The PDK used here is ASAP7 with modified .lib files: the timing, capacitance and power values were changed, while the .lef, .gds and wire RC files are unchanged. All results below are for the modified .lib, and differ from what the original PDK gives.

## src/rtl/button_bank.sv

```systemverilog
// Bank of independent push-button conditioners: two-flop synchroniser, stability
// debounce, registered held level, press/release pulses and optional auto-repeat.
module button_bank #(
    parameter int N_BUTTONS       = 4,
    parameter int ACTIVE_LOW      = 1,
    parameter int DEBOUNCE_CYCLES = 250000,
    parameter int REPEAT_DELAY    = 0,
    parameter int REPEAT_PERIOD   = 2500000
) (
    input  logic                 clk,
    input  logic                 reset,
    input  logic [N_BUTTONS-1:0] buttons_raw,
    output logic [N_BUTTONS-1:0] pressed,
    output logic [N_BUTTONS-1:0] press_pulse,
    output logic [N_BUTTONS-1:0] release_pulse,
    output logic [N_BUTTONS-1:0] repeat_pulse,
    output logic                 any_pressed
);

    localparam int CW   = $clog2(DEBOUNCE_CYCLES + 1);
    localparam int HMAX = (REPEAT_DELAY > REPEAT_PERIOD) ? REPEAT_DELAY : REPEAT_PERIOD;
    localparam int HW   = $clog2(HMAX + 1);
    localparam bit REPEAT_EN = (REPEAT_DELAY > 0);

    localparam logic [N_BUTTONS-1:0] REL_LEVEL = (ACTIVE_LOW != 0) ? '1 : '0;
    localparam logic [CW-1:0] DEB_LAST = CW'(DEBOUNCE_CYCLES - 1);
    localparam logic [HW-1:0] DLY_LAST = HW'((REPEAT_DELAY > 0) ? REPEAT_DELAY - 1 : 0);
    localparam logic [HW-1:0] PER_LAST = HW'(REPEAT_PERIOD - 1);

    logic [N_BUTTONS-1:0] sync0, sync1, act;
    logic [CW-1:0]        deb_q  [N_BUTTONS];
    logic [CW-1:0]        deb_d  [N_BUTTONS];
    logic [HW-1:0]        hold_q [N_BUTTONS];
    logic [HW-1:0]        hold_d [N_BUTTONS];
    logic [N_BUTTONS-1:0] phase_q, phase_d;
    logic [N_BUTTONS-1:0] pressed_d, press_d, release_d, repeat_d;
    logic                 toggle;

    assign act = sync1 ^ REL_LEVEL;

    always_comb begin
        deb_d     = deb_q;
        hold_d    = hold_q;
        phase_d   = phase_q;
        pressed_d = pressed;
        press_d   = '0;
        release_d = '0;
        repeat_d  = '0;
        toggle    = 1'b0;
        for (int unsigned i = 0; i < unsigned'(N_BUTTONS); i++) begin
            toggle = 1'b0;
            if (act[i] == pressed[i]) begin
                deb_d[i] = '0;
            end else if (deb_q[i] == DEB_LAST) begin
                toggle       = 1'b1;
                deb_d[i]     = '0;
                pressed_d[i] = act[i];
                press_d[i]   = act[i];
                release_d[i] = ~act[i];
            end else begin
                deb_d[i] = deb_q[i] + CW'(1);
            end

            // phase_q selects between the initial delay and the repeat period;
            // an accepted release in this cycle suppresses any repeat.
            if (REPEAT_EN && pressed[i] && !toggle) begin
                if (hold_q[i] == (phase_q[i] ? PER_LAST : DLY_LAST)) begin
                    repeat_d[i] = 1'b1;
                    hold_d[i]   = '0;
                    phase_d[i]  = 1'b1;
                end else begin
                    hold_d[i] = hold_q[i] + HW'(1);
                end
            end else begin
                hold_d[i]  = '0;
                phase_d[i] = 1'b0;
            end
        end
    end

    always_ff @(posedge clk or posedge reset) begin
        if (reset) begin
            sync0         <= REL_LEVEL;
            sync1         <= REL_LEVEL;
            deb_q         <= '{default: '0};
            hold_q        <= '{default: '0};
            phase_q       <= '0;
            pressed       <= '0;
            press_pulse   <= '0;
            release_pulse <= '0;
            repeat_pulse  <= '0;
            any_pressed   <= 1'b0;
        end else begin
            sync0         <= buttons_raw;
            sync1         <= sync0;
            deb_q         <= deb_d;
            hold_q        <= hold_d;
            phase_q       <= phase_d;
            pressed       <= pressed_d;
            press_pulse   <= press_d;
            release_pulse <= release_d;
            repeat_pulse  <= repeat_d;
            any_pressed   <= |pressed_d;
        end
    end

endmodule
```

## config.mk

```make
export PLATFORM = asap7
export DESIGN_NAME = button_bank
export DESIGN_NICKNAME = d
export VERILOG_FILES = /design/src/rtl/button_bank.sv
export SDC_FILE = /design/constraint.sdc
export NUM_CORES = 1
export LEC_CHECK = 0
export BUFFER_PORTS_ARGS = -buffer_cell BUFx2_ASAP7_75t_R
export CORE_ASPECT_RATIO = 0.6
export CORE_MARGIN = 1
export CORE_UTILIZATION = 60
export CORNER = WC
export DETAILED_ROUTE_END_ITERATION = 16
export GPL_ROUTABILITY_DRIVEN = 0
export PLACE_DENSITY = 0.84
export RECOVER_POWER = 25
export SLEW_MARGIN = 20
export SYNTH_ARGS = -nofsm -noshare
export SYNTH_HDL_FRONTEND = slang
export SYNTH_SLANG_ARGS = --single-unit
export WC_NLDM_LIB_FILES = /design/modified/asap7sc7p5t_AO_RVT_SS_nldm_211120.lib /design/modified/asap7sc7p5t_INVBUF_RVT_SS_nldm_220122.lib /design/modified/asap7sc7p5t_OA_RVT_SS_nldm_211120.lib /design/modified/asap7sc7p5t_SIMPLE_RVT_SS_nldm_211120.lib /design/modified/asap7sc7p5t_SEQ_RVT_SS_nldm_220123.lib
```

## constraint.sdc

```tcl
# times in ps, capacitances in fF
create_clock -name clk -period 2320 [get_ports clk]
set_input_delay 580 -clock clk [delete_from_list [all_inputs] [get_ports clk]]
set_output_delay 580 -clock clk [all_outputs]
set_load 10 [all_outputs]
```

## asap7_excerpts/config.mk

```make
# Some lines of asap7/config.mk
# The design's config.mk overrides what is set with ?=.
export DONT_USE_CELLS          = *x1p*_ASAP7* *xp*_ASAP7*
export DONT_USE_CELLS          += SDF* ICG*
export MIN_ROUTING_LAYER       ?= M2
export MIN_CLK_ROUTING_LAYER   ?= M4
export MAX_ROUTING_LAYER       ?= M7
```

## asap7_excerpts/tech.lef

```lef
# Some lines of asap7/lef/asap7_tech_1x_201209.lef
LAYER M2
  TYPE ROUTING ;
  DIRECTION HORIZONTAL ;
  WIDTH 0.018 ;
  PITCH 0.045 0.036 ;
END M2
LAYER M3
  TYPE ROUTING ;
  DIRECTION VERTICAL ;
  PITCH 0.036 ;
  WIDTH 0.018 ;
END M3
LAYER M4
  TYPE ROUTING ;
  DIRECTION HORIZONTAL ;
  PITCH 0.048 ;
  WIDTH 0.024 ;
END M4
LAYER M5
  TYPE ROUTING ;
  DIRECTION VERTICAL ;
  PITCH 0.048 ;
  WIDTH 0.024 ;
END M5
LAYER M6
  TYPE ROUTING ;
  DIRECTION HORIZONTAL ;
  PITCH 0.064 ;
  WIDTH 0.032 ;
END M6
LAYER M7
  TYPE ROUTING ;
  DIRECTION VERTICAL ;
  PITCH 0.064 ;
  WIDTH 0.032 ;
  TYPE ROUTING ;
  DIRECTION VERTICAL ;
END M7
# Some lines of asap7/lef/asap7sc7p5t_28_R_1x_220121a.lef
SITE asap7sc7p5t
  CLASS CORE ;
  SIZE 0.054 BY 0.270 ;
END asap7sc7p5t
```

## asap7_excerpts/setRC.tcl

```tcl
# Some lines of asap7/setRC.tcl
# Resistance in kohm and capacitance in fF, per um of wire. Final timing uses extracted values instead.
set_layer_rc -layer M2 -resistance 4.62311E-02 -capacitance 1.84542E-01
set_layer_rc -layer M3 -resistance 3.63251E-02 -capacitance 1.53955E-01
set_layer_rc -layer M4 -resistance 2.03083E-02 -capacitance 1.89434E-01
set_layer_rc -layer M5 -resistance 1.93005E-02 -capacitance 1.71593E-01
set_layer_rc -layer M6 -resistance 1.18619E-02 -capacitance 1.76146E-01
set_layer_rc -layer M7 -resistance 1.25311E-02 -capacitance 1.47030E-01
set_wire_rc -signal -resistance 3.23151E-02 -capacitance 1.73323E-01
set_wire_rc -clock -resistance 5.13971E-02 -capacitance 1.44549E-01
```

## asap7_excerpts/modified/cells.lib

```liberty
/* modified .lib (not the original values) */
/* An excerpt, not the whole library; the values are the modified ones that the flow read. It holds,
   for a selection of cell families, the type with the most total area after synthesis of the first
   run. Some cells of the worst setup path after synthesis of the first run are included. Some of
   that path's arcs have their delay table, with only the index points near the path's slews and
   loads. Further tables are examples, with their first few index points only. All files have the
   units and conditions of the first. Everything else is left out. */
/* /design/modified/asap7sc7p5t_AO_RVT_SS_nldm_211120.lib (modified) */
library (asap7sc7p5t_AO_RVT_SS_nldm_211120) {
  delay_model : table_lookup;
  capacitive_load_unit (1,ff);
  leakage_power_unit : "1pW";
  time_unit : "1ps";
  voltage_unit : "1V";
  nom_voltage : 0.63;
  lu_table_template (delay_template_7x7_x1) {
    variable_1 : input_net_transition;
    variable_2 : total_output_net_capacitance;
  }
  cell (AOI21x1_ASAP7_75t_R) {
    area : 0.11664;
    leakage_power () {
      value : 850.122;
    }
    pin (Y) {
      direction : output;
      function : "(!A1 * !B) + (!A2 * !B)";
      timing () {
        related_pin : "A1";
        timing_sense : negative_unate;
        timing_type : combinational;
        cell_rise (delay_template_7x7_x1) {
          index_1 ("5, 10, 20");
          index_2 ("0.36, 0.72");
          values ( \
            "14.4534, 17.4032", \
            "15.8801, 18.8514", \
            "18.5801, 21.6965" \
          );
        }
      }
    }
    pin (A1) {
      direction : input;
      capacitance : 1.23534;
      rise_capacitance : 1.22497;
      fall_capacitance : 1.23534;
    }
    pin (A2) {
      direction : input;
      capacitance : 1.06242;
      rise_capacitance : 1.06242;
      fall_capacitance : 1.05972;
    }
    pin (B) {
      direction : input;
      capacitance : 1.27962;
      rise_capacitance : 1.27962;
      fall_capacitance : 1.27709;
    }
  }
}
/* /design/modified/asap7sc7p5t_INVBUF_RVT_SS_nldm_220122.lib (modified) */
library (asap7sc7p5t_INVBUF_RVT_SS_nldm_211120) {
  lu_table_template (delay_template_7x7_x1) {
    variable_1 : input_net_transition;
    variable_2 : total_output_net_capacitance;
  }
  cell (BUFx2_ASAP7_75t_R) {
    area : 0.0729;
    leakage_power () {
      value : 1452.14;
    }
    pin (Y) {
      direction : output;
      function : "A";
      timing () {
        related_pin : "A";
        timing_sense : positive_unate;
        timing_type : combinational;
        cell_rise (delay_template_7x7_x1) {
          index_1 ("5, 10, 20");
          index_2 ("1.44, 2.88, 5.76");
          values ( \
            "22.4545, 27.3284, 36.2162", \
            "24.1999, 29.0956, 37.8919", \
            "27.5052, 32.3568, 41.2527" \
          );
        }
      }
    }
    pin (A) {
      direction : input;
      capacitance : 0.56728;
      rise_capacitance : 0.56728;
      fall_capacitance : 0.56714;
    }
  }
  cell (INVx1_ASAP7_75t_R) {
    area : 0.04374;
    leakage_power () {
      value : 480.867;
    }
    pin (Y) {
      direction : output;
      function : "!A";
      timing () {
        related_pin : "A";
        timing_sense : negative_unate;
        timing_type : combinational;
        cell_rise (delay_template_7x7_x1) {
          index_1 ("40, 80, 160");
          index_2 ("2.88, 5.76, 11.52");
          values ( \
            "35.0605, 52.5795, 87.4164", \
            "47.4278, 67.0116, 101.957", \
            "63.9489, 91.4098, 130.953" \
          );
        }
      }
    }
    pin (A) {
      direction : input;
      capacitance : 0.538252;
      rise_capacitance : 0.538252;
      fall_capacitance : 0.537644;
    }
  }
}
/* /design/modified/asap7sc7p5t_OA_RVT_SS_nldm_211120.lib (modified) */
library (asap7sc7p5t_OA_RVT_SS_nldm_211120) {
  lu_table_template (delay_template_7x7_x1) {
    variable_1 : input_net_transition;
    variable_2 : total_output_net_capacitance;
  }
  cell (OAI21x1_ASAP7_75t_R) {
    area : 0.11664;
    leakage_power () {
      value : 1202.8;
    }
    pin (Y) {
      direction : output;
      function : "(!A1 * !A2) + (!B)";
      timing () {
        related_pin : "A1";
        timing_sense : negative_unate;
        timing_type : combinational;
        cell_rise (delay_template_7x7_x1) {
          index_1 ("5, 10");
          index_2 ("0.72, 1.44, 2.88");
          values ( \
            "14.0543, 18.4031, 26.9673", \
            "15.3663, 19.6945, 28.3203" \
          );
        }
      }
    }
    pin (A1) {
      direction : input;
      capacitance : 0.843157;
      rise_capacitance : 0.843157;
      fall_capacitance : 0.835154;
    }
    pin (A2) {
      direction : input;
      capacitance : 0.716981;
      rise_capacitance : 0.716981;
      fall_capacitance : 0.715449;
    }
    pin (B) {
      direction : input;
      capacitance : 0.957399;
      rise_capacitance : 0.956645;
      fall_capacitance : 0.957399;
    }
  }
}
/* /design/modified/asap7sc7p5t_SIMPLE_RVT_SS_nldm_211120.lib (modified) */
library (asap7sc7p5t_SIMPLE_RVT_SS_nldm_211120) {
  lu_table_template (delay_template_7x7_x1) {
    variable_1 : input_net_transition;
    variable_2 : total_output_net_capacitance;
  }
  power_lut_template (power_template_7x7_x1) {
    variable_1 : input_transition_time;
    variable_2 : total_output_net_capacitance;
  }
  cell (AND3x1_ASAP7_75t_R) {
    area : 0.08748;
    leakage_power () {
      value : 738.822;
    }
    pin (Y) {
      direction : output;
      function : "(A * B * C)";
      timing () {
        related_pin : "A";
        timing_sense : positive_unate;
        timing_type : combinational;
        cell_rise (delay_template_7x7_x1) {
          index_1 ("5, 10");
          index_2 ("0.72, 1.44");
          values ( \
            "42.3955, 50.1079", \
            "43.9958, 51.6627" \
          );
        }
      }
      internal_power () {
        related_pin : "C";
        rise_power (power_template_7x7_x1) {
          index_1 ("5, 10, 20");
          index_2 ("0.72, 1.44, 2.88");
          values ( \
            "0.110656, 0.114768, 0.118996", \
            "0.108015, 0.112036, 0.11626", \
            "0.104337, 0.108103, 0.112236" \
          );
        }
      }
    }
    pin (A) {
      direction : input;
      capacitance : 0.609021;
      rise_capacitance : 0.607221;
      fall_capacitance : 0.609021;
    }
    pin (B) {
      direction : input;
      capacitance : 0.567358;
      rise_capacitance : 0.567358;
      fall_capacitance : 0.557202;
    }
    pin (C) {
      direction : input;
      capacitance : 0.566481;
      rise_capacitance : 0.566481;
      fall_capacitance : 0.554363;
    }
  }
  cell (NAND2x1_ASAP7_75t_R) {
    area : 0.08748;
    leakage_power () {
      value : 581.343;
    }
    pin (Y) {
      direction : output;
      function : "(!A) + (!B)";
      timing () {
        related_pin : "A";
        timing_sense : negative_unate;
        timing_type : combinational;
        cell_rise (delay_template_7x7_x1) {
          index_1 ("5, 10");
          index_2 ("0.72, 1.44");
          values ( \
            "11.3222, 14.9123", \
            "12.5658, 16.1867" \
          );
        }
      }
      internal_power () {
        related_pin : "B";
        rise_power (power_template_7x7_x1) {
          index_1 ("5, 10");
          index_2 ("0.72, 1.44, 2.88");
          values ( \
            "0.174962, 0.180435, 0.184416", \
            "0.167777, 0.174629, 0.179375" \
          );
        }
      }
    }
    pin (A) {
      direction : input;
      capacitance : 0.971144;
      rise_capacitance : 0.971144;
      fall_capacitance : 0.937041;
    }
    pin (B) {
      direction : input;
      capacitance : 0.970666;
      rise_capacitance : 0.97057;
      fall_capacitance : 0.970666;
    }
  }
  cell (NOR2x1_ASAP7_75t_R) {
    area : 0.08748;
    leakage_power () {
      value : 1014.4;
    }
    pin (Y) {
      direction : output;
      function : "(!A * !B)";
      timing () {
        related_pin : "A";
        timing_sense : negative_unate;
        timing_type : combinational;
        cell_rise (delay_template_7x7_x1) {
          index_1 ("5, 10, 20");
          index_2 ("0.72, 1.44");
          values ( \
            "13.8053, 18.4089", \
            "15.421, 20.0588", \
            "18.2182, 22.8906" \
          );
        }
      }
    }
    pin (A) {
      direction : input;
      capacitance : 0.78037;
      rise_capacitance : 0.757866;
      fall_capacitance : 0.78037;
    }
    pin (B) {
      direction : input;
      capacitance : 0.793193;
      rise_capacitance : 0.793193;
      fall_capacitance : 0.791763;
    }
  }
  cell (OR3x1_ASAP7_75t_R) {
    area : 0.08748;
    leakage_power () {
      value : 757.096;
    }
    pin (Y) {
      direction : output;
      function : "(A) + (B) + (C)";
      timing () {
        related_pin : "A";
        timing_sense : positive_unate;
        timing_type : combinational;
        cell_rise (delay_template_7x7_x1) {
          index_1 ("5, 10, 20");
          index_2 ("0.72, 1.44, 2.88");
          values ( \
            "12.898, 16.1656, 22.4268", \
            "14.0673, 17.3509, 23.6417", \
            "16.3992, 19.6654, 25.8846" \
          );
        }
      }
    }
    pin (A) {
      direction : input;
      capacitance : 0.598605;
      rise_capacitance : 0.598605;
      fall_capacitance : 0.597799;
    }
    pin (B) {
      direction : input;
      capacitance : 0.556884;
      rise_capacitance : 0.549697;
      fall_capacitance : 0.556884;
    }
    pin (C) {
      direction : input;
      capacitance : 0.557452;
      rise_capacitance : 0.547714;
      fall_capacitance : 0.557452;
    }
  }
  cell (TIEHIx1_ASAP7_75t_R) {
    area : 0.04374;
    leakage_power () {
      value : 0.778679;
    }
    pin (H) {
      direction : output;
      function : "1";
    }
  }
  cell (XNOR2x2_ASAP7_75t_R) {
    area : 0.16038;
    leakage_power () {
      value : 2492.77;
    }
    pin (Y) {
      direction : output;
      function : "(A * B) + (!A * !B)";
      timing () {
        related_pin : "A";
        timing_sense : positive_unate;
        timing_type : combinational;
        when : "B";
        cell_rise (delay_template_7x7_x1) {
          index_1 ("5, 10, 20");
          index_2 ("1.44, 2.88, 5.76");
          values ( \
            "41.8937, 49.6252, 62.9838", \
            "43.6323, 51.3665, 64.7265", \
            "47.059, 54.779, 68.1431" \
          );
        }
      }
    }
    pin (A) {
      direction : input;
      capacitance : 0.712731;
      rise_capacitance : 0.712088;
      fall_capacitance : 0.712731;
    }
    pin (B) {
      direction : input;
      capacitance : 0.678445;
      rise_capacitance : 0.678445;
      fall_capacitance : 0.611182;
    }
  }
}
/* /design/modified/asap7sc7p5t_SEQ_RVT_SS_nldm_220123.lib (modified) */
library (asap7sc7p5t_SEQ_RVT_SS_nldm_220123) {
  lu_table_template (delay_template_7x7) {
    variable_1 : input_net_transition;
    variable_2 : total_output_net_capacitance;
  }
  power_lut_template (passive_power_template_7x1) {
    variable_1 : input_transition_time;
  }
  cell (DFFASRHQNx1_ASAP7_75t_R) {
    area : 0.37908;
    leakage_power () {
      value : 2602.85;
    }
    pin (QN) {
      direction : output;
      function : "IQN";
      timing () {
        related_pin : "CLK";
        timing_sense : non_unate;
        timing_type : rising_edge;
        cell_fall (delay_template_7x7) {
          index_1 ("5, 10, 20");
          index_2 ("1.44, 2.88, 5.76");
          values ( \
            "90.5954, 104.933, 125.688", \
            "92.4671, 106.808, 127.549", \
            "96.182, 110.527, 131.278" \
          );
        }
      }
    }
    pin (CLK) {
      direction : input;
      capacitance : 0.48606;
      rise_capacitance : 0.48606;
      fall_capacitance : 0.485404;
      internal_power () {
        when : "(!D * !RESETN * !SETN * !QN)";
        rise_power (passive_power_template_7x1) {
          index_1 ("5, 10, 20");
          values ( \
            "0.34812, 0.345541, 0.341458" \
          );
        }
      }
    }
    pin (D) {
      direction : input;
      capacitance : 0.591148;
      rise_capacitance : 0.591148;
      fall_capacitance : 0.584296;
    }
    pin (RESETN) {
      direction : input;
      capacitance : 0.788508;
      rise_capacitance : 0.788508;
      fall_capacitance : 0.785194;
    }
    pin (SETN) {
      direction : input;
      capacitance : 1.14958;
      rise_capacitance : 1.14958;
      fall_capacitance : 1.14901;
    }
    ff (IQN,IQNN) {
      clear : "!SETN";
      clocked_on : "CLK";
      next_state : "!D";
      preset : "!RESETN";
    }
  }
}
```

The following results are with the modified .lib, not the original.
After elaboration in Yosys (flattened, before gate mapping)
Index checks and enable logic that the tools add are counted. W data, S select, Z words.

Register bits: 93. Input port bits: 6. Output and inout port bits: 17. Logic and storage cells: 60.

$add $sub $neg: 4. Equality and inequality tests: 8. Muxes and demuxes: 32. Bitwise operators: 5. Reduce and logical (&&, ||, !) cells: 1.

Operators by type and width (number): $mux W18 (8); $add A18 B1 Y18 const B (4); $eq A18 B18 Y1 const B (4); $mux W1 (24); $eq A1 B1 Y1 (4); $not A1 Y1 (4); $not A4 Y4 (1); $reduce_or A4 Y1 (1).

Logic depth before layout (Yosys ltp)
Gate-level depths: netlist of the first run.

Depth after elaboration: 4. Mapped depth: 7. Gate-level depth less buffers: 5.

Worst setup path after synthesis of the first run
No wires, ideal clock.

Path type: register -> output. Start point: register pressed[0]. End point: output pressed[0]. Arrival: 194.8 ps. Data required time: 1740.0 ps. Path slack: 1545.2 ps. Stages on the path, launching flop included: 2. Path buffers: 0. Cells stage by stage: DFFASRHQNx1 > INVx1.

RTL lines: start: declaration (line 13) `output logic [N_BUTTONS-1:0] pressed,`; start signal: assignment (line 99) `pressed <= pressed_d;`.

No word-level cell between the ends.

Worst setup path in the final report of the first run
Start point: register pressed[0]. End point: output pressed[0].

No word-level cell between the ends.

Cells and area after synthesis of the first run, for the excerpt's cell types
Cells by type: DFFASRHQNx1 (number 93, total area 35.254 um^2); AND3x1 (number 62, total area 5.424 um^2); NAND2x1 (number 39, total area 3.412 um^2); OR3x1 (number 30, total area 2.624 um^2); INVx1 (number 49, total area 2.143 um^2); XNOR2x2 (number 11, total area 1.764 um^2); OAI21x1 (number 14, total area 1.633 um^2); BUFx2 (number 14, total area 1.021 um^2); NOR2x1 (number 7, total area 0.612 um^2); AOI21x1 (number 2, total area 0.233 um^2); TIEHIx1 (number 1, total area 0.044 um^2); other types (12) (number 92, total area 9.900 um^2); all cells (number 414, total area 64.065 um^2).

Cell delays on the worst setup path before layout of the first run
No wires, ideal clock.

Path type: register -> output. Launch clock arrival: 0.0 ps.

Arc by arc: DFFASRHQNx1 (arc CLK to QN, edges rise to fall, input transition 0.0 ps, fanout 4, load capacitance 3.09 fF, cell delay 104.6 ps, arrival at the output 104.6 ps); INVx1 (arc A to Y, edges fall to rise, input transition 62.7 ps, fanout 2, load capacitance 10.61 fF, cell delay 90.2 ps, arrival at the output 194.8 ps).

Arrival: 194.8 ps. Data required time: 1740.0 ps. Path slack: 1545.2 ps.

The following results are with the modified .lib, not the original.
==> impl_metrics.prom, run 1 <==
# TYPE chip_impl_metric gauge
chip_impl_info{name="run_status",value="finished clean"} 1
chip_impl_metric{name="report.final.slew_viol_count",unit=""} 0
chip_impl_info{name="setup.worst_path.start_class",value="flop"} 1
chip_impl_info{name="mostFrequentLayoutCells",value="DFFASRHQNx1, TIEHIx1, AND3x1"} 1
chip_impl_metric{name="cts_post_setup_buffers_inserted",unit=""} 0
chip_impl_info{name="worstSetupPathType",value="flop to output port"} 1
chip_impl_metric{name="post-layout-total-power",unit="mW"} 0.0673
chip_impl_info{name="cts_tree",value="done"} 1
chip_impl_info{name="min_path_type",value="flop to flop"} 1
chip_impl_metric{name="timing.critical_path.required",unit="ps"} 1740
chip_impl_metric{name="synth.ff_latch_count",unit=""} 93
chip_impl_metric{name="vdd_drop_max",unit="mV"} 0.369
chip_impl_metric{name="initial_utilization",unit="%"} 61.6
chip_impl_metric{name="numCtsBuffers",unit=""} 9
chip_impl_info{name="hold_start",value="sync0[2]"} 1
chip_impl_metric{name="layout.nets",unit=""} 531
chip_impl_metric{name="globalRouteOverflowTotal",unit=""} 0
chip_impl_metric{name="max-clock-path-buffers",unit=""} 2
chip_impl_metric{name="drt_pass1_iterations",unit=""} 3
chip_impl_metric{name="post_dp_cell_area",unit="um2"} 70.3
chip_impl_metric{name="syn_inst",unit=""} 414
chip_impl_metric{name="yosysUniqueCellTypes",unit=""} 23
chip_impl_metric{name="fillCellCount",unit=""} 520
chip_impl_metric{name="pin_count_of_the_biggest_net_entering_global_routing",unit=""} 48
chip_impl_metric{name="design_area",unit="um2"} 72.0
chip_impl_info{name="timing.rr.start",value="deb_q[10]"} 1
chip_impl_metric{name="timing.fmax",unit="MHz"} 1130
chip_impl_metric{name="crit_path_max_incr_delay",unit="ps"} 122
chip_impl_info{name="rsz0062_at_grt",value="false"} 1
chip_impl_metric{name="dpl.hpwl",unit="um"} 736
chip_impl_metric{name="dieHeight",unit="um"} 10.0
chip_impl_metric{name="fin_skew",unit="ps"} 7.52
chip_impl_metric{name="holdBufCountCts",unit=""} 0
chip_impl_metric{name="timing.slew.headroom",unit="%"} 27.1
chip_impl_info{name="endpoint_kind",value="output port"} 1
chip_impl_metric{name="syn2layout_area_growth",unit="%"} 12.4
chip_impl_metric{name="min_period",unit="ps"} 881
chip_impl_metric{name="critPathMaxFanout",unit=""} 4
chip_impl_metric{name="p_per_area",unit="mW/mm2"} 936
chip_impl_metric{name="port-buffer-count",unit=""} 18
chip_impl_metric{name="timing.final.crit_share",unit="%"} 38.0
chip_impl_metric{name="worstSkewPairLatency",unit="ps"} 90
chip_impl_metric{name="grt_pass1_wl",unit="mm"} 1.71
chip_impl_metric{name="cts.repair.resized",unit=""} 0
chip_impl_metric{name="top_level_ports",unit=""} 23
chip_impl_info{name="crit_start",value="pressed[0]"} 1
chip_impl_metric{name="route.detailed.vias_per_inst",unit=""} 7.04
chip_impl_metric{name="insertedDiodeCount",unit=""} 0
chip_impl_metric{name="groute.usage.overall",unit="%"} 8.70
chip_impl_metric{name="route.detailed.wl_per_inst",unit="um"} 1.76
chip_impl_metric{name="die_width",unit="um"} 15.3
chip_impl_metric{name="fp.coreArea",unit="um2"} 104
chip_impl_metric{name="finalSetupTns",unit="ps"} 0
chip_impl_metric{name="die-area",unit="um2"} 153
chip_impl_metric{name="antenna_violating_nets_post_route",unit=""} 0
chip_impl_metric{name="drt_wl_total",unit="mm"} 1.04
chip_impl_info{name="crit_path_cell_trace",value="INVx1 > BUFx2"} 1
chip_impl_metric{name="via_count",unit=""} 4132
chip_impl_metric{name="worst_setup_hold_path_clk_slew",unit="ps"} 42
chip_impl_metric{name="worst_ep_arrival_time",unit="ps"} 301
chip_impl_metric{name="worst-slew-pin-transition",unit="ps"} 233
chip_impl_metric{name="hold_violations",unit=""} 0
chip_impl_metric{name="clock_sinks",unit=""} 93
chip_impl_metric{name="p_leak",unit="nW"} 418
chip_impl_metric{name="dp.cells",unit=""} 572
chip_impl_info{name="clock-root-buffer",value="BUFx4"} 1
chip_impl_metric{name="drt_drc_violations_left",unit=""} 0
chip_impl_metric{name="rows",unit=""} 29
chip_impl_info{name="critical-path-slowest-cell",value="DFFASRHQNx1"} 1
chip_impl_metric{name="synth_area_per_cell",unit="um2"} 0.155
chip_impl_metric{name="htree_levels",unit=""} 3
chip_impl_metric{name="drive_above_1_share",unit="%"} 17.2
chip_impl_metric{name="syn_area",unit="um2"} 64.1
chip_impl_metric{name="drc_violation_total_after_the_first_tritonroute_iteration",unit=""} 89
chip_impl_metric{name="synth.yosys.warnings",unit=""} 1
chip_impl_metric{name="stdcell_count",unit=""} 587
chip_impl_metric{name="drv_cap",unit=""} 0
chip_impl_metric{name="grt_pass1_vias",unit=""} 3667
chip_impl_metric{name="setup_violations",unit=""} 0
chip_impl_metric{name="yosysSeqAreaShare",unit="%"} 55.0
stage by stage:
step | setup WS [ps] | hold WS, ps | util [%]
after floorplan | 1115 | 67.0 | -
after global placement | 1430 | 67.7 | 67.6
after detailed placement | 1429 | 68.1 | 67.6
after CTS | 1436 | 64.4 | 69.4
after global routing | 1426 | 65.6 | 69.2
final | 1439 | 61.9 | 69.2
cells in the mapped netlist:
| cell | n | share of area [%] |
|---|---|---|
| AND4x1 | 11 | 1.8 |
| OAI21x1 | 14 | 2.5 |
| TIELOx1 | 1 | 0.068 |
| BUFx2 | 14 | 1.6 |
| XOR2x2 | 8 | 2.0 |
| AOI21x1 | 2 | 0.36 |
| NOR2x1 | 7 | 0.96 |
| OA211x2 | 2 | 0.36 |
| NAND2x1 | 39 | 5.3 |
| OR5x1 | 12 | 2.2 |
| NAND3x1 | 3 | 0.75 |
| OR3x1 | 30 | 4.1 |
| OA21x2 | 2 | 0.32 |
| INVx1 | 49 | 3.3 |
| OR4x1 | 18 | 2.9 |
| TIEHIx1 | 1 | 0.068 |
| DFFASRHQNx1 | 93 | 55 |
| AND5x2 | 1 | 0.46 |
| AND3x1 | 62 | 8.5 |
| XNOR2x2 | 11 | 2.8 |
| OR2x2 | 12 | 1.6 |
| AND5x1 | 1 | 0.18 |
| AND2x2 | 21 | 2.9 |
where the power goes:
group	internal [mW]	switching, mW	leakage, nW	total [mW]
sequential	0.0360	0.000687	114	0.0368
clock	0.0120	0.0137	20.7	0.0257
combinational	0.00163	0.00294	283	0.00485
worst paths after layout:
check                               to  slack [ps]  cells after the start
hold reg to reg               sync1[2]          62                      1
max in group asynchronous     sync0[3]        1521                      3
min in group asynchronous   pressed[2]         533                      2
hold / removal                sync1[2]          62                      1
setup / recovery            pressed[0]        1439                      2
setup reg to reg           any_pressed        1858                      5
critical path, delay by kind of cell, from the launching register on:
kind                   cells  cell delay (ps)
flip-flops                 1              122
buffers and inverters      2               89
flip-flops by register name (all words and copies together), names as in the netlist:
signal,flops
sync1,4
press_pulse,4
pressed,4
sync0,4
deb_q,72
release_pulse,4
any_pressed,1
per-layer routing:
metal / track usage [%] / wire length, um / vias up
M1: - / - / 1521
M2: 21.3 / 389 / 2287
M3: 16.6 / 516 / 293
M4: 2.83 / 110 / 31
M5: 2.10 / 19 / 0
M6: 0 / 0 / 0
M7: 0 / 0 / -
final cells by class:
| class | instances | area (um2) | share of cell area, % |
|---|---|---|---|
| sequential | 93 | 35.3 | 49.0 |
| inverter | 49 | 2.17 | 3.02 |
| clock inverter | 5 | 0.656 | 0.911 |
| tie | 97 | 4.24 | 5.89 |
| timing repair buffer | 19 | 1.40 | 1.94 |
| multi-input combinational | 256 | 25.4 | 35.3 |
| tap | 58 | 1.69 | 2.35 |
| clock buffer | 10 | 1.18 | 1.64 |
logic make-up (layout without fill, tap and decap cells):
group	count (synthesis)	in the layout	synth area share, %
AO/OA/AOI/OAI	20	20	3.60
XOR/XNOR	19	19	4.76
flip-flops	93	93	55.0
AND/OR/NAND/NOR	217	217	31.5
buffers and inverters	63	83	4.94
other	2	97	0.137
Power figures use the tool's default switching activity.
==> inputs of run 2 (changes only) <==
--- a/config.mk
+++ b/config.mk
@@ -8,11 +8,11 @@
 export BUFFER_PORTS_ARGS = -buffer_cell BUFx2_ASAP7_75t_R
 export CORE_ASPECT_RATIO = 0.6
 export CORE_MARGIN = 1
-export CORE_UTILIZATION = 60
+export CORE_UTILIZATION = 55
 export CORNER = WC
 export DETAILED_ROUTE_END_ITERATION = 16
 export GPL_ROUTABILITY_DRIVEN = 0
-export PLACE_DENSITY = 0.84
+export PLACE_DENSITY = 0.81
 export RECOVER_POWER = 25
 export SLEW_MARGIN = 20
 export SYNTH_ARGS = -nofsm -noshare
==> constraint.sdc (replaced) <==
# times in ps, capacitances in fF
create_clock -name clk -period 805 [get_ports clk]
set_input_delay 201.25 -clock clk [delete_from_list [all_inputs] [get_ports clk]]
set_output_delay 201.25 -clock clk [all_outputs]
set_load 10 [all_outputs]
The following results are with the modified .lib, not the original.
==> impl_metrics.prom, run 2 (synthesized netlist as in run 1, its figures left out) <==
# TYPE chip_impl_metric gauge
chip_impl_info{name="run_status",value="finished clean"} 1
chip_impl_info{name="max_flop_register",value="deb_q"} 1
chip_impl_metric{name="globalRouteOverflowTotal",unit=""} 0
chip_impl_info{name="worstSetupPathType",value="flop to output port"} 1
chip_impl_metric{name="max-clock-path-buffers",unit=""} 2
chip_impl_metric{name="hold_violations",unit=""} 0
chip_impl_metric{name="port-buffer-count",unit=""} 18
chip_impl_info{name="mostFrequentLayoutCells",value="DFFASRHQNx1, TIEHIx1, AND3x1"} 1
chip_impl_metric{name="htree_levels",unit=""} 3
chip_impl_metric{name="final.hold.worst_slack",unit="ps"} 65.0
chip_impl_metric{name="grt_pass1_vias",unit=""} 3634
chip_impl_metric{name="die_width",unit="um"} 15.9
chip_impl_metric{name="p_leak",unit="nW"} 424
chip_impl_metric{name="switching_part_of_the_total_power",unit="%"} 25.4
chip_impl_metric{name="p_per_area",unit="mW/mm2"} 2780
chip_impl_metric{name="route.detailed.vias_per_inst",unit=""} 6.92
chip_impl_metric{name="pin_count_of_the_biggest_net_entering_global_routing",unit=""} 57
chip_impl_metric{name="dpl.hpwl",unit="um"} 718
chip_impl_metric{name="internal_power",unit="mW"} 0.151
chip_impl_metric{name="rows",unit=""} 30
chip_impl_metric{name="fin_skew",unit="ps"} 7.50
chip_impl_metric{name="syn2layout_area_growth",unit="%"} 13.6
chip_impl_info{name="timing.rr.start",value="deb_q[0]"} 1
chip_impl_metric{name="top_level_ports",unit=""} 23
chip_impl_metric{name="final-seq-area",unit="um2"} 35.3
chip_impl_metric{name="dieHeight",unit="um"} 10.4
chip_impl_metric{name="route.detailed.wl_per_inst",unit="um"} 1.67
chip_impl_info{name="cts_tree",value="done"} 1
chip_impl_metric{name="insertedDiodeCount",unit=""} 0
chip_impl_metric{name="seq_power_share",unit="%"} 52.2
chip_impl_metric{name="antenna_violating_nets_post_route",unit=""} 0
chip_impl_metric{name="setup_violations",unit=""} 0
chip_impl_metric{name="finalSetupTns",unit="ps"} 0
chip_impl_info{name="crit_start",value="pressed[0]"} 1
chip_impl_metric{name="drt_pass1_iterations",unit=""} 4
chip_impl_metric{name="critPathMaxFanout",unit=""} 4
chip_impl_metric{name="via_count",unit=""} 4082
chip_impl_metric{name="worst_ep_arrival_time",unit="ps"} 315
chip_impl_info{name="min_path_type",value="flop to flop"} 1
chip_impl_metric{name="drive_above_1_share",unit="%"} 17.5
chip_impl_metric{name="reg2reg_setup_slack",unit="ps"} 352
chip_impl_metric{name="drt_drc_violations_left",unit=""} 0
chip_impl_info{name="clock-root-buffer",value="BUFx4"} 1
chip_impl_metric{name="worstSkewPairLatency",unit="ps"} 91
chip_impl_metric{name="number_of_flip_flops_in_the_largest_register",unit=""} 72
chip_impl_metric{name="drc_violation_total_after_the_first_tritonroute_iteration",unit=""} 84
chip_impl_metric{name="drv_cap",unit=""} 0
chip_impl_metric{name="clock_group_share_of_total_power",unit="%"} 41.1
chip_impl_info{name="rsz0062_at_grt",value="false"} 1
chip_impl_metric{name="groute.usage.overall",unit="%"} 7.60
chip_impl_metric{name="detailedPlace.worstSlack",unit="ps"} 351
chip_impl_metric{name="clock_sinks",unit=""} 93
chip_impl_metric{name="vdd_drop_max",unit="mV"} 1.28
chip_impl_metric{name="cts_post_setup_buffers_inserted",unit=""} 0
chip_impl_metric{name="fp.coreArea",unit="um2"} 112
chip_impl_metric{name="fillCellCount",unit=""} 586
chip_impl_metric{name="timing.final.crit_share",unit="%"} 64.1
chip_impl_metric{name="report.final.slew_viol_count",unit=""} 0
chip_impl_metric{name="timing.slew.headroom",unit="%"} 31.3
chip_impl_info{name="endpoint_kind",value="output port"} 1
chip_impl_metric{name="holdBufCountCts",unit=""} 0
chip_impl_metric{name="grt_pass1_wl",unit="mm"} 1.65
chip_impl_metric{name="numCtsBuffers",unit=""} 9
chip_impl_metric{name="die-area",unit="um2"} 165
chip_impl_metric{name="worst_slack",unit="ps"} 289
chip_impl_metric{name="min_period",unit="ps"} 516
chip_impl_metric{name="drt_wl_total",unit="um"} 988
chip_impl_metric{name="timing.fmax",unit="MHz"} 1940
chip_impl_metric{name="p_comb_share",unit="%"} 6.6
chip_impl_metric{name="switchingPower",unit="mW"} 0.0514
chip_impl_metric{name="layout.nets",unit=""} 531
chip_impl_info{name="setup.worst_path.start_class",value="flop"} 1
chip_impl_metric{name="timing.critical_path.required",unit="ps"} 604
chip_impl_metric{name="worst-slew-pin-transition",unit="ps"} 220
chip_impl_metric{name="area_taken_by_multi_input_logic_gates",unit="um2"} 25.6
chip_impl_metric{name="worst_setup_hold_path_clk_slew",unit="ps"} 43
chip_impl_info{name="hold_start",value="sync0[3]"} 1
chip_impl_metric{name="initial_utilization",unit="%"} 57.0
chip_impl_metric{name="cts.repair.resized",unit=""} 0
chip_impl_metric{name="post-layout-total-power",unit="mW"} 0.203
run 2: cell count changes in the layout (fill, tap and decap cells not counted), sizes merged:
cell / before / now
CKINVDC: 1 / 2
INV: 53 / 52
BUF: 29 / 30
run 2: worst paths after layout:
| check | to | depth (start not counted) |
|---|---|---|
| setup / recovery | pressed[0] | 2 |
| max in group asynchronous | sync1[2] | 3 |
| min in group asynchronous | deb_q[60] | 2 |
| setup reg to reg | deb_q[15] | 5 |
| hold / removal | sync1[3] | 1 |
| hold reg to reg | sync1[3] | 1 |
run 2: critical path: stages, from the launching register on:
cell,delay [ps]
DFFASRHQNx1,125
INVx1,37
BUFx2,61
run 2: through the flow:
stage	cells	util, %	instance area (um2)
after global placement	574	62.6	70.4
after CTS	590	64.7	72.8
final	590	64.7	72.8
after detailed placement	574	62.6	70.4
after floorplan	509	-	68.2
after global routing	590	64.7	72.8
run 2: power groups by stage:
stage                     combinational, mW  clock [mW]  sequential [mW]
after floorplan                      0.0124           0            0.109
after global placement               0.0132           0            0.109
after detailed placement             0.0133           0            0.109
after CTS                            0.0133      0.0842            0.106
after global routing                 0.0142      0.0871            0.106
final                                0.0134      0.0833            0.106
run 2: cell type report:
| class | count | area share [%] |
|---|---|---|
| Tap cell | 60 | 2.40 |
| Tie cell | 97 | 5.83 |
| Clock buffer | 11 | 1.98 |
| Timing Repair Buffer | 19 | 1.96 |
| Clock inverter | 5 | 1.24 |
| Multi-Input combinational cell | 256 | 35.1 |
| Inverter | 49 | 3.01 |
| Sequential cell | 93 | 48.4 |
run 2: per-layer routing:
layer,track usage [%],wire (um)
M3,13.6,468
M4,2.74,101
M5,1.55,15
M6,0,0
M7,0,0
M2,19.9,403
==> inputs of run 3 (changes only) <==
--- a/config.mk
+++ b/config.mk
@@ -5,14 +5,15 @@
 export SDC_FILE = /design/constraint.sdc
 export NUM_CORES = 1
 export LEC_CHECK = 0
+export ABC_AREA = 1
 export BUFFER_PORTS_ARGS = -buffer_cell BUFx2_ASAP7_75t_R
 export CORE_ASPECT_RATIO = 0.6
 export CORE_MARGIN = 1
-export CORE_UTILIZATION = 55
+export CORE_UTILIZATION = 60
 export CORNER = WC
 export DETAILED_ROUTE_END_ITERATION = 16
 export GPL_ROUTABILITY_DRIVEN = 0
-export PLACE_DENSITY = 0.81
+export PLACE_DENSITY = 0.84
 export RECOVER_POWER = 25
 export SLEW_MARGIN = 20
 export SYNTH_ARGS = -nofsm -noshare
==> constraint.sdc (replaced) <==
# times in ps, capacitances in fF
create_clock -name clk -period 490 [get_ports clk]
set_input_delay 122.5 -clock clk [delete_from_list [all_inputs] [get_ports clk]]
set_output_delay 122.5 -clock clk [all_outputs]
set_load 10 [all_outputs]
The following results are with the modified .lib, not the original.
==> impl_metrics.prom, run 3 <==
# TYPE chip_impl_metric gauge
chip_impl_info{name="run_status",value="finished, violations left"} 1
chip_impl_info{name="violations",value="max-slew violations"} 1
chip_impl_info{name="ys.flop_type",value="DFFASRHQNx1"} 1
chip_impl_metric{name="clock_sinks",unit=""} 93
chip_impl_info{name="most_congested_layer_reported_by_global_routing",value="M2"} 1
chip_impl_metric{name="syn_area",unit="um2"} 79.3
chip_impl_info{name="min_path_type",value="input pin to flop"} 1
chip_impl_metric{name="worst-slew-pin-transition",unit="ps"} 415
chip_impl_metric{name="number_of_flip_flops_in_the_largest_register",unit=""} 72
chip_impl_metric{name="clock_group_share_of_total_power",unit="%"} 40.2
chip_impl_metric{name="cts.repair.resized",unit=""} 0
chip_impl_metric{name="timing.fmax",unit="MHz"} 2290
chip_impl_metric{name="path_buf_inv",unit=""} 2
chip_impl_metric{name="syn2layout_area_growth",unit="%"} 9.63
chip_impl_info{name="yosys.area.top_type",value="DFFASRHQNx1"} 1
chip_impl_metric{name="switchingPower",unit="mW"} 0.0842
chip_impl_metric{name="seq_power_share",unit="%"} 52.6
chip_impl_metric{name="route.detailed.vias_per_inst",unit=""} 6.73
chip_impl_metric{name="p_per_area",unit="mW/mm2"} 3780
chip_impl_metric{name="pin_count_of_the_biggest_net_entering_global_routing",unit=""} 57
chip_impl_metric{name="numCtsBuffers",unit=""} 9
chip_impl_info{name="crit_path_cell_trace",value="INVx1 > BUFx2"} 1
chip_impl_metric{name="vdd_drop_max",unit="mV"} 2.04
chip_impl_metric{name="p_leak",unit="nW"} 524
chip_impl_metric{name="drt_drc_violations_left",unit=""} 0
chip_impl_metric{name="fin_skew",unit="ps"} 7.19
chip_impl_metric{name="groute.usage.overall",unit="%"} 8.68
chip_impl_metric{name="layout.nets",unit=""} 693
chip_impl_info{name="mostFrequentLayoutCell",value="NAND2x1"} 1
chip_impl_metric{name="rows",unit=""} 32
chip_impl_metric{name="synth.yosys.warnings",unit=""} 1
chip_impl_metric{name="worstSkewPairLatency",unit="ps"} 90
chip_impl_metric{name="synth.ff_latch_count",unit=""} 93
chip_impl_metric{name="wl_m2",unit="um"} 510
chip_impl_metric{name="finalSetupTns",unit="ps"} 0
chip_impl_metric{name="fillCellCount",unit=""} 656
chip_impl_metric{name="post_dp_cell_area",unit="um2"} 85.1
chip_impl_metric{name="global_route.usage.m3",unit="%"} 16.5
chip_impl_metric{name="cts_post_setup_buffers_inserted",unit=""} 0
chip_impl_metric{name="internal_power",unit="mW"} 0.244
chip_impl_metric{name="detailroute.wirelength.m3",unit="um"} 607
chip_impl_metric{name="grtUsagem4",unit="%"} 2.36
chip_impl_metric{name="fp.coreArea",unit="um2"} 128
chip_impl_metric{name="design_area",unit="um2"} 86.9
chip_impl_metric{name="timing.critical_path.required",unit="ps"} 368
chip_impl_metric{name="drive_above_1_share",unit="%"} 14.3
chip_impl_metric{name="switching_part_of_the_total_power",unit="%"} 25.7
chip_impl_metric{name="initial_utilization",unit="%"} 62.0
chip_impl_info{name="cts_tree",value="done"} 1
chip_impl_metric{name="synth-async-reset-ratio",unit="%"} 100
chip_impl_metric{name="antenna_violating_nets_post_route",unit=""} 0
chip_impl_metric{name="route.detailed.wl_per_inst",unit="um"} 1.67
chip_impl_metric{name="reg2reg_setup_slack",unit="ps"} 120
chip_impl_metric{name="top_level_ports",unit=""} 23
chip_impl_info{name="rsz0062_at_grt",value="false"} 1
chip_impl_metric{name="grt_pass1_wl",unit="mm"} 2.13
chip_impl_metric{name="setup_violations",unit=""} 0
chip_impl_metric{name="drt_pass1_iterations",unit=""} 2
chip_impl_metric{name="drc_violation_total_after_the_first_tritonroute_iteration",unit=""} 137
chip_impl_metric{name="final.hold.worst_slack",unit="ps"} 23.5
chip_impl_info{name="clock-root-buffer",value="BUFx4"} 1
chip_impl_metric{name="synth_area_per_cell",unit="um2"} 0.137
chip_impl_metric{name="insertedDiodeCount",unit=""} 0
chip_impl_metric{name="max-clock-path-buffers",unit=""} 2
chip_impl_metric{name="dieHeight",unit="um"} 10.9
chip_impl_metric{name="min_period",unit="ps"} 437
chip_impl_info{name="max_flop_register",value="deb_q"} 1
chip_impl_metric{name="yosysSeqAreaShare",unit="%"} 44.5
chip_impl_info{name="category_of_cells_accounting_for_the_largest_share_of_critical_path_delay",value="flip-flops"} 1
chip_impl_metric{name="timing.final.crit_share",unit="%"} 89.2
chip_impl_metric{name="htree_levels",unit=""} 3
chip_impl_metric{name="hold_violations",unit=""} 0
chip_impl_metric{name="yosysUniqueCellTypes",unit=""} 32
chip_impl_metric{name="p_comb_share",unit="%"} 7.3
chip_impl_metric{name="global_route.usage.m2",unit="%"} 22.2
chip_impl_metric{name="globalRouteOverflowTotal",unit=""} 0
chip_impl_metric{name="wl_m4",unit="um"} 130
chip_impl_info{name="critical-path-slowest-cell",value="DFFASRHQNx1"} 1
chip_impl_metric{name="post-synth-top-area-fraction",unit="%"} 44.5
chip_impl_metric{name="timing.slew.headroom",unit="%"} -29.6
chip_impl_metric{name="holdBufCountCts",unit=""} 0
chip_impl_metric{name="die-area",unit="um2"} 184
chip_impl_metric{name="worst_setup_hold_path_clk_slew",unit="ps"} 43
chip_impl_metric{name="die_width",unit="um"} 16.8
chip_impl_info{name="setup.worst_path.start_class",value="flop"} 1
chip_impl_metric{name="dpl.hpwl",unit="um"} 963
chip_impl_metric{name="report.final.slew_viol_count",unit=""} 57
chip_impl_metric{name="drv_cap",unit=""} 0
chip_impl_info{name="post_synth_most_frequent_cells",value="NAND2x1, DFFASRHQNx1, INVx1, OR3x1, NOR2x1"} 1
chip_impl_info{name="synthMostInstantiatedCell",value="NAND2x1"} 1
chip_impl_metric{name="via_count",unit=""} 5089
chip_impl_metric{name="critPathMaxFanout",unit=""} 4
chip_impl_metric{name="worst_ep_arrival_time",unit="ps"} 315
chip_impl_info{name="endpoint_kind",value="output port"} 1
chip_impl_metric{name="syn_inst",unit=""} 578
chip_impl_info{name="ys_top_cells_by_area",value="DFFASRHQNx1, NAND2x1, OR3x1"} 1
chip_impl_metric{name="drt_wl_total",unit="mm"} 1.26
chip_impl_metric{name="port-buffer-count",unit=""} 18
chip_impl_metric{name="crit_path_max_incr_delay",unit="ps"} 125
chip_impl_metric{name="grt_pass1_vias",unit=""} 4643
chip_impl_info{name="mostFrequentLayoutCells",value="NAND2x1, DFFASRHQNx1, TIEHIx1"} 1
chip_impl_info{name="worstSetupPathType",value="flop to output port"} 1
-- run 3: cell count changes in the layout (fill, tap and decap cells not counted), moves of 12 or more --
cell	before	now
NOR2x1	7	56
OR3x1	30	59
INVx1	48	80
AND2x2	21	0
OAI21x1	14	34
AND3x1	62	20
NAND2x1	39	97
NOR3x1	0	12
-- run 3: path summary, 6_finish.rpt --
kind,depth (start not counted),end,from
worst max register to register,4,deb_q[57],pressed[0]
max in group asynchronous,3,press_pulse[3],reset
worst min register to register,1,sync1[1],sync0[1]
worst max-delay path,2,pressed[0],pressed[0]
worst min-delay path,1,sync0[2],buttons_raw[2]
min in group asynchronous,2,deb_q[21],reset
-- run 3: kinds of logic (layout without fill, tap and decap cells) --
| kind of cell | after synthesis | count (layout) | share of synthesized area, % |
|---|---|---|---|
| and+or+nand+nor | 316 | 316 | 38.9 |
| DFF | 93 | 93 | 44.5 |
| buffers and inverters | 107 | 126 | 7.46 |
| AOI/OAI and AO/OA | 53 | 53 | 7.61 |
| other | 2 | 97 | 0.110 |
| xor gates and xnor gates | 7 | 7 | 1.45 |
-- run 3: power by group through the flow --
stage | registers, mW | clock network, mW | logic, mW
2_1_floorplan | 0.178 | 0 | 0.0220
3_3_place_gp | 0.178 | 0 | 0.0234
3_5_place_dp | 0.178 | 0 | 0.0236
4_1_cts | 0.173 | 0.133 | 0.0237
5_1_grt | 0.173 | 0.138 | 0.0252
6_report | 0.173 | 0.132 | 0.0239
-- run 3: layout make-up --
| type | instances | area [um2] | area share (%) |
|---|---|---|---|
| clock inverters | 5 | 0.394 | 0.453 |
| inverters | 89 | 4.08 | 4.70 |
| repair buffers | 21 | 1.62 | 1.86 |
| flip-flops and latches | 93 | 35.3 | 40.6 |
| well taps | 64 | 1.87 | 2.15 |
| tie cells | 97 | 4.24 | 4.88 |
| multi-input cells | 376 | 38.0 | 43.8 |
| clock buffers | 11 | 1.44 | 1.66 |
-- run 3: per-layer routing --
layer | vias to the layer above | part of all wire [%]
M1 | 1948 | -
M2 | 2815 | 40
M3 | 307 | 48
M4 | 19 | 10
M5 | 0 | 1.2
M6 | 0 | 0
M7 | - | 0
-- run 3: stage by stage --
stage / util (%) / cells / setup WS, ps / power, mW
final: 68.0 / 756 / 52.7 / 0.328
after global routing: 68.0 / 756 / 36.3 / 0.336
after CTS: 68.0 / 756 / 48.0 / 0.330
after detailed placement: 66.6 / 740 / 130 / 0.202
after global placement: 66.6 / 740 / 135 / 0.201
after floorplan: - / 673 / 53.9 / 0.200
